**src/rtl/load_store_unit.sv**
```systemverilog
// Load/store unit: one outstanding data-memory access with base+offset addressing,
// range checking and a response that is held until the consumer takes it.
module load_store_unit #(
    parameter int ADDR_W = 8,
    parameter int DATA_W = 16
) (
    input  logic              clk,
    input  logic              rst,
    input  logic              req_valid,
    output logic              req_ready,
    input  logic              req_write,
    input  logic [ADDR_W-1:0] req_base,
    input  logic [ADDR_W-1:0] req_offset,
    input  logic [DATA_W-1:0] req_wdata,
    output logic              resp_valid,
    input  logic              resp_ready,
    output logic [DATA_W-1:0] resp_data,
    output logic              resp_err,
    output logic              mem_read_write,
    output logic [ADDR_W-1:0] mem_addr,
    output logic [DATA_W-1:0] mem_wdata,
    input  logic [DATA_W-1:0] mem_rdata
);

    typedef enum logic [1:0] {
        IDLE    = 2'd0,
        ACCESS  = 2'd1,
        CAPTURE = 2'd2,
        RESP    = 2'd3
    } state_t;

    state_t              state_r;
    logic                write_r;
    logic [DATA_W-1:0]   wdata_r;
    logic [ADDR_W:0]     eff_s;
    logic                accept_s;

    // Base plus sign-extended offset in ADDR_W+1 bits. Every out-of-range result
    // (negative, or past the top of memory) lands with the extra top bit set.
    function automatic logic [ADDR_W:0] eff_addr(input logic [ADDR_W-1:0] base,
                                                 input logic [ADDR_W-1:0] offset);
        eff_addr = {1'b0, base} + {offset[ADDR_W-1], offset};
    endfunction

    // Accept decode and effective address of the presented request.
    always_comb begin
        accept_s = req_valid && req_ready;
        eff_s    = eff_addr(req_base, req_offset);
    end

    // Control FSM; every output is a register updated on the state transitions.
    always_ff @(posedge clk) begin
        if (rst) begin
            state_r        <= IDLE;
            write_r        <= 1'b0;
            wdata_r        <= {DATA_W{1'b0}};
            req_ready      <= 1'b1;
            resp_valid     <= 1'b0;
            resp_data      <= {DATA_W{1'b0}};
            resp_err       <= 1'b0;
            mem_read_write <= 1'b0;
            mem_addr       <= {ADDR_W{1'b0}};
            mem_wdata      <= {DATA_W{1'b0}};
        end else begin
            case (state_r)
                IDLE: begin
                    if (accept_s) begin
                        write_r   <= req_write;
                        wdata_r   <= req_wdata;
                        req_ready <= 1'b0;
                        if (eff_s[ADDR_W]) begin
                            // Bad address: answer at once and leave memory alone.
                            state_r    <= RESP;
                            resp_valid <= 1'b1;
                            resp_err   <= 1'b1;
                            resp_data  <= {DATA_W{1'b0}};
                        end else begin
                            state_r        <= ACCESS;
                            mem_addr       <= eff_s[ADDR_W-1:0];
                            mem_read_write <= req_write;
                            if (req_write) begin
                                mem_wdata <= req_wdata;
                            end
                        end
                    end
                end
                ACCESS: begin
                    mem_read_write <= 1'b0;
                    state_r        <= CAPTURE;
                end
                CAPTURE: begin
                    resp_data  <= write_r ? wdata_r : mem_rdata;
                    resp_err   <= 1'b0;
                    resp_valid <= 1'b1;
                    state_r    <= RESP;
                end
                RESP: begin
                    if (resp_ready) begin
                        resp_valid <= 1'b0;
                        req_ready  <= 1'b1;
                        state_r    <= IDLE;
                    end
                end
                default: begin
                    state_r        <= IDLE;
                    req_ready      <= 1'b1;
                    resp_valid     <= 1'b0;
                    mem_read_write <= 1'b0;
                end
            endcase
        end
    end

endmodule

```
**config.mk**
```make
export PLATFORM = asap7
export DESIGN_NAME = load_store_unit
export DESIGN_NICKNAME = d
export VERILOG_FILES = /design/src/rtl/load_store_unit.sv
export SDC_FILE = /design/constraint.sdc
export NUM_CORES = 1
export LEC_CHECK = 0
export ABC_AREA = 1
export BUFFER_PORTS_ARGS = -buffer_cell BUFx2_ASAP7_75t_R
export CORE_MARGIN = 0.75
export CORE_UTILIZATION = 55
export CORNER = WC
export CTS_CLUSTER_SIZE = 20
export DETAILED_ROUTE_END_ITERATION = 7
export HOLD_SLACK_MARGIN = 5.0
export PLACE_DENSITY = 0.94
export SLEW_MARGIN = 20
export SYNTH_ARGS = -nofsm -noshare
export SYNTH_HDL_FRONTEND = slang
export SYNTH_SLANG_ARGS = --single-unit
export TNS_END_PERCENT = 10
```
**constraint.sdc**
```tcl
# times in ps, capacitances in fF
create_clock -name clk -period 489 [get_ports clk]
set_input_delay 24.45 -clock clk [delete_from_list [all_inputs] [get_ports clk]]
set_output_delay 24.45 -clock clk [all_outputs]
set_load 5 [all_outputs]
```
==> summary.md, run 1 <==
| Metric | Value |
|---|---|
| Yosys top cell by area | `DFFHQNx1` |
| Clock sink count | `63` |
| Die X | `roughly 11 microns` |
| Mapped Cells | `410` |
| Final HPWL DP | `749 microns` |
| Maximum VDD drop | `roughly 0.0027 V` |
| Final Worst Setup Slack | `between 50 and 60 ps` |
| CTS tree | `built` |
| Proportion of layout cells with a drive suffix above 1 | `between 40 and 50%` |
| GRT M4 Usage | `under 10%` |
| Syn Area/Cell | `0.127 sq um` |
| Via/cell ratio | `between 6 and 7` |
| DRC | `0` |
| Post-route cell area | `a little under 70 sq um` |
| Die span in y | `about 11 microns` |
| Worst-Skew Late Latency | `~100 ps` |
| Routed M2 length | `between 300 and 400 microns` |
| Grt M3 use | `between 20% and 30%` |
| Vias | `4119` |
| Setup WS pre-CTS | `around 11 ps` |
| Clock Tree Buf Depth | `2` |
| FMAX | `2290 MHz` |
| Yosys cell types | `26` |
| IO Pins | `97` |
| Unrepaired setup endpoints after global routing | `false` |
| Final nets | `between 600 and 700` |
| Area after DPL | `approximately 60 sq um` |
| Outcome | `finished clean` |
| Initial Util | `56.7%` |
| HP Class | `in2reg` |
| DRT iter0 DRCs | `95` |
| Leading post-synthesis cells by cell area | `DFFHQNx1 35%, OAI21x1 13%, AOI21x1 11%, AO21x1 6.2%, INVx1 6.0%` |
| Tmin final | `436 ps` |
| #FFs+latches synth | `63` |
| Slew headroom | `a little under half` |
| GR peak layer | `M3` |
| CTS HTree Levels | `3` |
| M4 wire length | `~95 microns` |
| Critical Path AT | `510 ps` |
| Synth warnings | `1` |
| Critical Path Sink Type | `flop` |
| Largest net degree at the start of global routing | `35` |
| CTS Root Cell | `BUFx2` |
| # setup viols final | `0` |
| Worst Path Max Fanout | `34` |
| Core Area | `between 90 and 100 sq um` |
| Worst-margin pin slew | `roughly 170 ps` |
| Share of the synthesized area in the top cell type | `approximately a third` |
| Fraction of the yosys area taken by sequential cells | `around a third` |
| Post-route clock period utilization | `slightly below 90%` |
| PortBufs | `96` |
| CP Class | `reg2reg` |
| WP data required | `~560 ps` |
| Cell area power density | `5730 nW/um^2` |
| First-pass GRT wire length | `roughly 1.8 mm` |
| Max-cap violations | `0` |
| DRT Wirelength | `1.09 mm` |
| Setup TNS | `0 ps` |
| CTS buffer count | `9` |
| Worst setup SP type | `flop` |
| M3 WL | `549 microns` |
| Max Transition Viols Final | `0` |
| Die footprint | `126 sq um` |
| Vias in the first global route | `4157` |
| Syn nets | `465` |
| Clock skew | `8.84 ps` |
| Final Hold Vio Count | `0` |
| Gr ovfl total | `0` |
| Antenna diodes | `0` |
| M2 Use GR | `between 20% and 30%` |
| P&R area growth vs syn | `31.1%` |
| Clock slew at reported path FFs | `between 50 and 60 ps` |
| Total track usage | `11.1%` |
| Routed wire length per instance | `around 1.7 microns` |
| GPL Wtd Cong | `~0.6` |
| Leakage | `about 0.84 uW` |
| Register-to-register setup slack | `around 53 ps` |
| FP Rows | `35` |
| Cts repair resizes | `0` |
| Mapped Area | `between 50 and 60 sq um` |
| Layout Utilization | `~74%` |
| Routed Antenna Nets | `0` |
| Drt pass-1 iters | `4` |
==> report_power, final <==
group	total [uW]	leakage (uW)	switching [uW]	internal (uW)
sequential	152	0.167	8.57	143
combinational	140	0.636	80.2	59.1
clock	99.6	0.0348	49.1	50.4
==> worst max-delay path, stage by stage, from the launching register on <==
cell and delay (ps):
DFFHQNx1 119, AND3x1 51, AND2x2 41, INVx2 16, BUFx3 91, OAI21x1 33, BUFx2 40, AOI21x1 18
==> registers in the layout, summed over array words and instances (netlist names) <==
signal	flops
req_ready	1
mem_wdata	16
mem_read_write	1
wdata_r	16
resp_err	1
resp_valid	1
write_r	1
resp_data	16
mem_addr	8
state_r	2
==> metrics by stage <==
step	total power (uW)	hold slack, ps	cells
after global routing	402	5.04	663
after floorplan	262	32.9	410
after detailed placement	286	65.0	567
after global placement	284	64.0	567
final	391	7.29	663
after CTS	388	5.59	658
==> cell type report <==
class	count	area, sq um
clock buffer	13	1.62
clock inverter	3	0.335
inverter	75	3.41
sequential	63	18.4
multi-input combinational	251	28.4
timing repair buffer	188	14.1
tap	70	2.04
fill	386	23.6
==> layout by cell type (no fill, tap or decap), drive strengths merged <==
cell type and n:
XOR2 10, OR3 1, OAI21 56, DFFHQN 63, FA 2, NOR2 28, AND3 2, NAND3 1
AOI21 48, OAI22 1, INV 78, AO21 37, XNOR2 5, AND2 22, OA21 3, BUF 201
OA211 3, NAND2 32
==> cell usage after synthesis <==
| cell | instances |
|---|---|
| AND3x1 | 2 |
| BUFx3 | 3 |
| NAND2x1 | 32 |
| FAx1 | 2 |
| AND2x4 | 14 |
| XOR2x1 | 1 |
| INVx2 | 3 |
| NAND3x1 | 1 |
| OAI21x1 | 56 |
| XNOR2x1 | 1 |
| XNOR2x2 | 4 |
| AOI21x1 | 48 |
| DFFHQNx1 | 63 |
| XOR2x2 | 9 |
| NOR2x2 | 16 |
| OR3x1 | 1 |
| INVx1 | 71 |
| OAI22x1 | 1 |
| INVx5 | 1 |
| AND2x2 | 8 |
| BUFx6f | 5 |
| OA211x2 | 3 |
| NOR2x1 | 12 |
| BUFx2 | 13 |
| OA21x2 | 3 |
| AO21x1 | 37 |
==> repair_timing <==
action / 4_1_cts / 5_1_grt
setup buffers: 0 / 0
endpoints found under the hold margin: 56 / 3
hold buffers: 75 / 3
==> kinds of logic (layout without fill, tap and decap cells) <==
| kind of cell | Yosys count | after routing | share of synthesized area, % |
|---|---|---|---|
| adders and majority gates | 2 | 2 | 0.784 |
| xor gates and xnor gates | 15 | 15 | 4.68 |
| AOI/OAI and AO/OA | 148 | 148 | 31.1 |
| DFF | 63 | 63 | 35.3 |
| buffers and inverters | 96 | 279 | 10.2 |
| and+or+nand+nor | 86 | 86 | 18.0 |
==> final timing paths <==
| path | from | endpoint | depth (start not counted) |
|---|---|---|---|
| min reg2reg | wdata_r[13]$_SDFFE_PP0P_ | wdata_r[13]$_SDFFE_PP0P_ | 1 |
| max reg2reg | state_r[1]$_SDFFE_PP0P_ | wdata_r[12]$_SDFFE_PP0P_ | 7 |
| min | req_base[2] | mem_addr[2]$_SDFFE_PP0P_ | 5 |
| max | state_r[1]$_SDFFE_PP0P_ | wdata_r[12]$_SDFFE_PP0P_ | 7 |
==> per-layer routing <==
layer	vias to the layer above	part of all wire (%)
M6	0	0
M2	2140	35
M5	0	6.2
M3	249	50
M7	-	0
M4	88	8.7
M1	1642	-
No activity file was read; power rests on OpenSTA's default activity.
==> inputs of run 2 (changes only) <==
BUFFER_PORTS_ARGS = -buffer_cell BUFx4_ASAP7_75t_R   (was -buffer_cell BUFx2_ASAP7_75t_R)
MAX_ROUTING_LAYER = M5   (was not set)
==> run 2 against run 1 <==
Compared with the run above: register-to-register slack better by 24 ps; combinational power rose by 4%; routed wire length grew 0.46%; sequential power barely moved; cell area grew 2.3%; critical path type is now in2reg; largest cell class unchanged.
==> summary.md, run 2 (same netlist as run 1, synthesis figures left out) <==
| Metric | Value |
|---|---|
| Maximum VDD drop | `0.00280 V (was 0.00270 V)` |
| Final HPWL DP | `747 microns (was 749 microns)` |
| CTS buffer count | `9 (unchanged)` |
| Worst-Skew Late Latency | `95 ps (was 98 ps)` |
| IO Pins | `97 (unchanged)` |
| Via/cell ratio | `6.14 (was 6.21)` |
| Critical Path Sink Type | `flop (unchanged)` |
| CTS tree | `built (unchanged)` |
| Die X | `11.2 microns (unchanged)` |
| Multi-input logic area | `28.4 sq um (unchanged)` |
| Final Hold Vio Count | `0 (unchanged)` |
| Commonest non-fill, non-tap cell in the layout | `BUFx4 (was BUFx2)` |
| Crit path cell chain | `BUFx2 > BUFx4 > AND2x2 > FAx1 > INVx2 > AOI21x1 > INVx1 > AOI21x1 > NOR2x1 > OAI21x1 > INVx2 > OAI21x1 > BUFx6f > OAI21x1 > NOR2x2 (was AND3x1 > AND2x2 > INVx2 > BUFx3 > OAI21x1 > BUFx2 > AOI21x1)` |
| CP max-delay cell | `BUFx6f (was DFFHQNx1)` |
| Routed M2 length | `374 microns (was 380 microns)` |
| CTS Root Cell | `BUFx2 (unchanged)` |
| First-pass GRT wire length | `1.76 mm (was 1.80 mm)` |
| CP bufs+invs | `6 (was 3)` |
| Worst Path Max Fanout | `25 (was 34)` |
| DRT iter0 DRCs | `49 (was 95)` |
| Biggest regs | `mem_wdata (16), resp_data (16), wdata_r (16) (unchanged)` |
| Total track usage | `14.1% (was 11.1%)` |
| Hold buffer count at CTS | `55 (was 75)` |
| Core Area | `91.9 sq um (unchanged)` |
| Area after DPL | `63.1 sq um (was 60.2 sq um)` |
| WP data required | `558 ps (was 563 ps)` |
| Setup TNS | `0 ps (unchanged)` |
| Drt pass-1 iters | `4 (unchanged)` |
| Reg area | `18.4 sq um (unchanged)` |
| Post-route clock period utilization | `86.2% (was 89.1%)` |
| CP top delay family | `buffers and inverters (unchanged)` |
| P&R area growth vs syn | `34.1% (was 31.1%)` |
| FP Rows | `35 (unchanged)` |
| Initial Util | `56.7% (unchanged)` |
| Layout Utilization | `76.0% (was 74.3%)` |
| Post-CTS Setup Inserts | `0 (unchanged)` |
| Gr ovfl total | `0 (unchanged)` |
| Largest net degree at the start of global routing | `35 (unchanged)` |
| Routed wire length per instance | `1.71 microns (was 1.65 microns)` |
| PortBufs | `96 (unchanged)` |
| Clock slew at reported path FFs | `57 ps (about the same)` |
| Antenna diodes | `0 (unchanged)` |
| CTS HTree Levels | `3 (unchanged)` |
| M4 wire length | `76 microns (was 95 microns)` |
| Fill cells | `403 (was 386)` |
| Die footprint | `126 sq um (unchanged)` |
| Uppermost routed layer | `M5 (unchanged)` |
| Proportion of layout cells with a drive suffix above 1 | `43.2% (was 45.0%)` |
| CP Class | `in2reg (was reg2reg)` |
| Post-route cell area | `69.8 sq um (was 68.2 sq um)` |
| Outcome | `finished clean (unchanged)` |
| Max-cap violations | `0 (unchanged)` |
| Commonest non-fill, non-tap cells in the layout | `96 x BUFx4, 76 x BUFx2, 69 x INVx1, 63 x DFFHQNx1, 56 x OAI21x1 (was 190 x BUFx2, 69 x INVx1, 63 x DFFHQNx1, 56 x OAI21x1, 48 x AOI21x1)` |
| Cts repair resizes | `0 (unchanged)` |
| Clock skew | `10.9 ps (was 8.84 ps)` |
| Worst setup SP type | `primary input (was flop)` |
| Max Transition Viols Final | `0 (unchanged)` |
| Clock sink count | `63 (unchanged)` |
| Routed Antenna Nets | `0 (unchanged)` |
| Unrepaired setup endpoints after global routing | `false (unchanged)` |
| FMAX | `2370 MHz (was 2290 MHz)` |
| Slowest stage delay, CP | `55 ps (was 119 ps)` |
| Tmin final | `422 ps (was 436 ps)` |
| Final nets | `624 (was 643)` |
| Critical Path AT | `490 ps (was 510 ps)` |
| # setup viols final | `0 (unchanged)` |
| GPL Wtd Cong | `0.633 (was 0.587)` |
| Leakage | `0.934 uW (was 0.838 uW)` |
| M3 WL | `584 microns (was 549 microns)` |
| Clock Tree Buf Depth | `2 (unchanged)` |
| DRT Wirelength | `1.10 mm (was 1.09 mm)` |
| HP Class | `in2reg (unchanged)` |
| Vias in the first global route | `3987 (was 4157)` |
| Vias | `3957 (was 4119)` |
| Slew headroom | `47.5% (was 46.1%)` |
| DRC | `0 (unchanged)` |
| Cell area power density | `5720 nW/um^2 (was 5730 nW/um^2)` |
| Die span in y | `11.2 microns (unchanged)` |
| Most Frequent Cell on Critical Path | `OAI21x1` |
| Worst-margin pin slew | `168 ps (was 172 ps)` |
-- run 2: cell types whose count changed in the layout (fill, tap and decap cells not counted), sizes merged --
cell | before | now
BUF | 201 | 181
INV | 78 | 79
-- run 2: worst reg2reg max path, delay by kind of cell, from the launching register on --
kind / cells / stage delay, ps
buf+inv: 2 / 81
simple gates: 3 / 139
flops: 1 / 118
compound gates: 2 / 54
-- run 2: power breakdown --
part | switching, uW | total [uW] | internal [uW]
Combinational | 79.0 | 145 | 65.0
Sequential | 9.24 | 152 | 143
Clock | 49.0 | 102 | 53.2
Total | 137 | 399 | 261
-- run 2: path summary, 6_finish.rpt --
path                      startpoint                   endpoint  slack (ps)  cells after the start
max                      req_base[0]  mem_wdata[3]$_SDFFE_PP0P_          67                     15
min                      req_base[1]   mem_addr[1]$_SDFFE_PP0P_          14                      5
max reg2reg  state_r[1]$_SDFFE_PP0P_   mem_addr[1]$_SDFFE_PP0P_          77                      7
min reg2reg  wdata_r[7]$_SDFFE_PP0P_    wdata_r[7]$_SDFFE_PP0P_          76                      1
-- run 2: per-layer routing --
metal  global-route usage (%)  up-vias
M7                          -        -
M6                          -        0
M5                       4.19        0
M4                       2.97       78
M3                       23.0      204
M2                       22.5     2070
M1                          -     1605
-- run 2: final cells by class --
cell class / count / area share, %
Sequential cell: 63 / 26.3
Clock inverter: 4 / 0.522
Timing Repair Buffer: 169 / 22.3
Clock buffer: 12 / 2.36
Inverter: 75 / 4.89
Multi-Input combinational cell: 251 / 40.6
Tap cell: 70 / 2.93
-- run 2: metrics by stage --
step	worst slack, ps	total power, uW	cells	hold slack (ps)
2_1_floorplan	58.8	262	410	32.9
3_3_place_gp	17.6	291	568	74.8
3_5_place_dp	6.81	293	568	75.1
4_1_cts	73.4	395	639	7.07
5_1_grt	57.4	410	644	6.89
6_report	67.5	399	644	13.9
==> inputs of run 3 (changes only) <==
PLACE_DENSITY = 0.78   (was 0.94)
==> run 3 against run 2 <==
Compared with the run above: first-iteration DRC count increased by 59%; clock power increased by 17%; clock skew decreased by 2.4 ps; maximum frequency increased by 1.8%; worst setup slack improved by 7.4 ps; combinational power about the same; critical path type is now reg2reg; flip-flop and latch count unchanged.
==> summary.md, run 3 (same netlist as run 1, synthesis figures left out) <==
| Metric | Value |
|---|---|
| Post-route clock period utilization | `84.7% (was 86.2%)` |
| Routed wire length per instance | `1.46 microns (was 1.71 microns)` |
| Max Transition Viols Final | `0 (unchanged)` |
| Die footprint | `126 sq um (unchanged)` |
| FMAX | `2410 MHz (was 2370 MHz)` |
| Pwr Total | `415 uW (was 399 uW)` |
| Outcome | `finished clean (unchanged)` |
| M2 Use GR | `24.2% (was 22.5%)` |
| Placed Cells | `570 (was 568)` |
| GRT M4 Usage | `2.52% (was 2.97%)` |
| Tmin final | `414 ps (was 422 ps)` |
| FP Rows | `35 (unchanged)` |
| Setup TNS | `0 ps (unchanged)` |
| Final HPWL DP | `721 microns (was 747 microns)` |
| Clock sink count | `63 (unchanged)` |
| Maximum VDD drop | `0.00260 V (was 0.00280 V)` |
| Grt M3 use | `17.3% (was 23.0%)` |
| GR peak layer | `M2 (was M3)` |
| Commonest non-fill, non-tap cell in the layout | `BUFx4 (unchanged)` |
| Worst setup SP type | `flop (was primary input)` |
| Die X | `11.2 microns (unchanged)` |
| DRT Wirelength | `939 microns (was 1.10 mm)` |
| Via/cell ratio | `5.88 (was 6.14)` |
| HP Class | `in2reg (unchanged)` |
| Max-cap violations | `0 (unchanged)` |
| Cell area power density | `5890 nW/um^2 (was 5720 nW/um^2)` |
| Die span in y | `11.2 microns (unchanged)` |
| CTS tree | `built (unchanged)` |
| Worst-Skew Late Latency | `95 ps (about the same)` |
| Final nets | `623 (was 624)` |
| Clock skew | `8.47 ps (was 10.9 ps)` |
| CP Class | `reg2reg (was in2reg)` |
| Final Hold Vio Count | `0 (unchanged)` |
| CP max-delay cell | `DFFHQNx1 (was BUFx6f)` |
| Slew headroom | `48.8% (was 47.5%)` |
| Cts repair resizes | `0 (unchanged)` |
| Int Power | `280 uW (was 261 uW)` |
| Post-CTS Setup Inserts | `0 (unchanged)` |
| Proportion of layout cells with a drive suffix above 1 | `43.1% (was 43.2%)` |
| Register-to-register setup slack | `75 ps (was 77 ps)` |
| Antenna diodes | `0 (unchanged)` |
| Unrepaired setup endpoints after global routing | `false (unchanged)` |
| Worst Path Max Fanout | `18 (was 25)` |
| Total track usage | `12.7% (was 14.1%)` |
| Most Frequent Cell on Critical Path | `NAND2x1 (was OAI21x1)` |
| First-pass GRT wire length | `1.62 mm (was 1.76 mm)` |
| GPL Wtd Cong | `0.621 (was 0.633)` |
| Layout Utilization | `76.6% (was 76.0%)` |
| CTS HTree Levels | `3 (unchanged)` |
| IO Pins | `97 (unchanged)` |
| Largest net degree at the start of global routing | `35 (unchanged)` |
| Sw frac | `32.2% (was 34.4%)` |
| Leakage | `0.953 uW (was 0.934 uW)` |
| Power share of the sequential group | `36.6% (was 38.1%)` |
| P&R area growth vs syn | `35.2% (was 34.1%)` |
| R2r endpoint | `resp_err$_SDFFE_PP0P_ (was mem_addr[1]$_SDFFE_PP0P_)` |
| DRC | `0 (unchanged)` |
| CTS Root Cell | `BUFx2 (unchanged)` |
| Clock group share of total power | `28.7% (was 25.6%)` |
| WP data required | `561 ps (was 558 ps)` |
| Final Worst Setup Slack | `74.9 ps (was 67.5 ps)` |
| Hold endpoint | `resp_data[12]$_SDFFE_PP0P_ (was mem_addr[1]$_SDFFE_PP0P_)` |
| Critical Path AT | `486 ps (was 490 ps)` |
| DRT iter0 DRCs | `78 (was 49)` |
| Worst Min Path Start | `mem_rdata[12] (was req_base[1])` |
| Drt pass-1 iters | `3 (was 4)` |
| Vias | `3781 (was 3957)` |
| PortBufs | `96 (unchanged)` |
| Slowest stage delay, CP | `140 ps (was 55 ps)` |
| Biggest regs | `mem_wdata (16), resp_data (16), wdata_r (16) (unchanged)` |
| Cell depth of the worst hold path | `5 (unchanged)` |
| Commonest non-fill, non-tap cells in the layout | `96 x BUFx4, 71 x BUFx2, 69 x INVx1, 63 x DFFHQNx1, 56 x OAI21x1 (was 96 x BUFx4, 76 x BUFx2, 69 x INVx1, 63 x DFFHQNx1, 56 x OAI21x1)` |
| # setup viols final | `0 (unchanged)` |
| Worst reg2reg path depth | `6 (was 7)` |
| Initial Util | `56.7% (unchanged)` |
| Sw power | `133 uW (was 137 uW)` |
| Critical R2R Launch | `state_r[0]$_SDFFE_PP0P_ (was state_r[1]$_SDFFE_PP0P_)` |
| Vias in the first global route | `3778 (was 3987)` |
| Gr ovfl total | `0 (unchanged)` |
| Crit path cell chain | `NAND2x1 > AO21x1 > NAND2x1 > BUFx3 > OAI21x1 > AOI21x1 (was BUFx2 > BUFx4 > AND2x2 > FAx1 > INVx2 > AOI21x1 > INVx1 > AOI21x1 > NOR2x1 > OAI21x1 > INVx2 > OAI21x1 > BUFx6f > OAI21x1 > NOR2x2)` |
| Clock slew at reported path FFs | `55 ps (was 57 ps)` |
| Setup WS pre-CTS | `17.5 ps (was 6.81 ps)` |
| Critical Path Sink Type | `flop (unchanged)` |
| Fill cells | `472 (was 403)` |
| Core Area | `91.9 sq um (unchanged)` |
| Non-filler cells, final | `643 (was 644)` |
| Routed Antenna Nets | `0 (unchanged)` |
| Combinational power share | `34.7% (was 36.3%)` |
| Clock Tree Buf Depth | `2 (unchanged)` |
| Worst-margin pin slew | `164 ps (was 168 ps)` |
| CTS buffer count | `9 (unchanged)` |
## run 3: changes by cell type in the layout (fill, tap and decap cells not counted)
| cell | before | now |
|---|---|---|
| BUFx10 | 2 | 3 |
| BUFx4f | 1 | 0 |
| BUFx24 | 2 | 3 |
| BUFx3 | 1 | 2 |
| BUFx2 | 76 | 71 |
| INVx5 | 2 | 1 |
| BUFx6f | 2 | 5 |
## run 3: layout make-up
class / instances / area (sq um) / share of cell area (%)
clock inverter: 3 / 0.262 / 0.373
timing repair buffer: 168 / 15.7 / 22.4
sequential: 63 / 18.4 / 26.1
inverter: 75 / 3.41 / 4.85
tap: 70 / 2.04 / 2.90
multi-input combinational: 251 / 28.4 / 40.3
clock buffer: 13 / 2.17 / 3.09
## run 3: power by group through the flow
stage               clock network, uW  registers (uW)  logic (uW)
detailed placement                  0             157         138
floorplan                           0             155         107
global route                      123             153         151
finish                            119             152         144
CTS                               120             152         144
global placement                    0             157         136
## run 3: metal layers
| metal | vias up | part of all wire (%) | wire length [microns] |
|---|---|---|---|
| M2 | 1956 | 44 | 410 |
| M1 | 1602 | - | - |
| M7 | - | 0 | 0 |
| M5 | 0 | 5.5 | 52 |
| M3 | 156 | 45 | 418 |
| M6 | 0 | 0 | 0 |
| M4 | 67 | 6.1 | 57 |
## run 3: how the worst max path moves through the flow
stage                                 start                          to  slack [ps]
CTS                 state_r[0]$_SDFFE_PP0P_  resp_data[15]$_SDFFE_PP0P_          78
global route        state_r[0]$_SDFFE_PP0P_       resp_err$_SDFFE_PP0P_          61
floorplan                       req_base[0]   mem_wdata[0]$_SDFFE_PP0P_          59
detailed placement              req_base[0]   mem_wdata[3]$_SDFFE_PP0P_          17
finish              state_r[0]$_SDFFE_PP0P_       resp_err$_SDFFE_PP0P_          75
global placement                req_base[0]   mem_wdata[3]$_SDFFE_PP0P_          21
## run 3: worst max-delay path: cells and delay by family, from the launching register on
family,cells,cell delay (ps)
DFF,1,140
AOI/OAI and AO/OA,3,100
buffers and inverters,1,74
and+or+nand+nor,2,70
## run 3: metrics by stage
stage          hold WS [ps]  area, sq um
6_report               11.9         70.4
2_1_floorplan          32.9         52.1
3_3_place_gp           75.0         63.4
5_1_grt                8.50         70.4
4_1_cts                6.33         70.2
3_5_place_dp           75.1         63.8
## run 3: timing repair
action / CTS / global route
hold buffers: 55 / 2
endpoints found under the setup margin: 0 / 0
hold endpoints to repair: 58 / 2
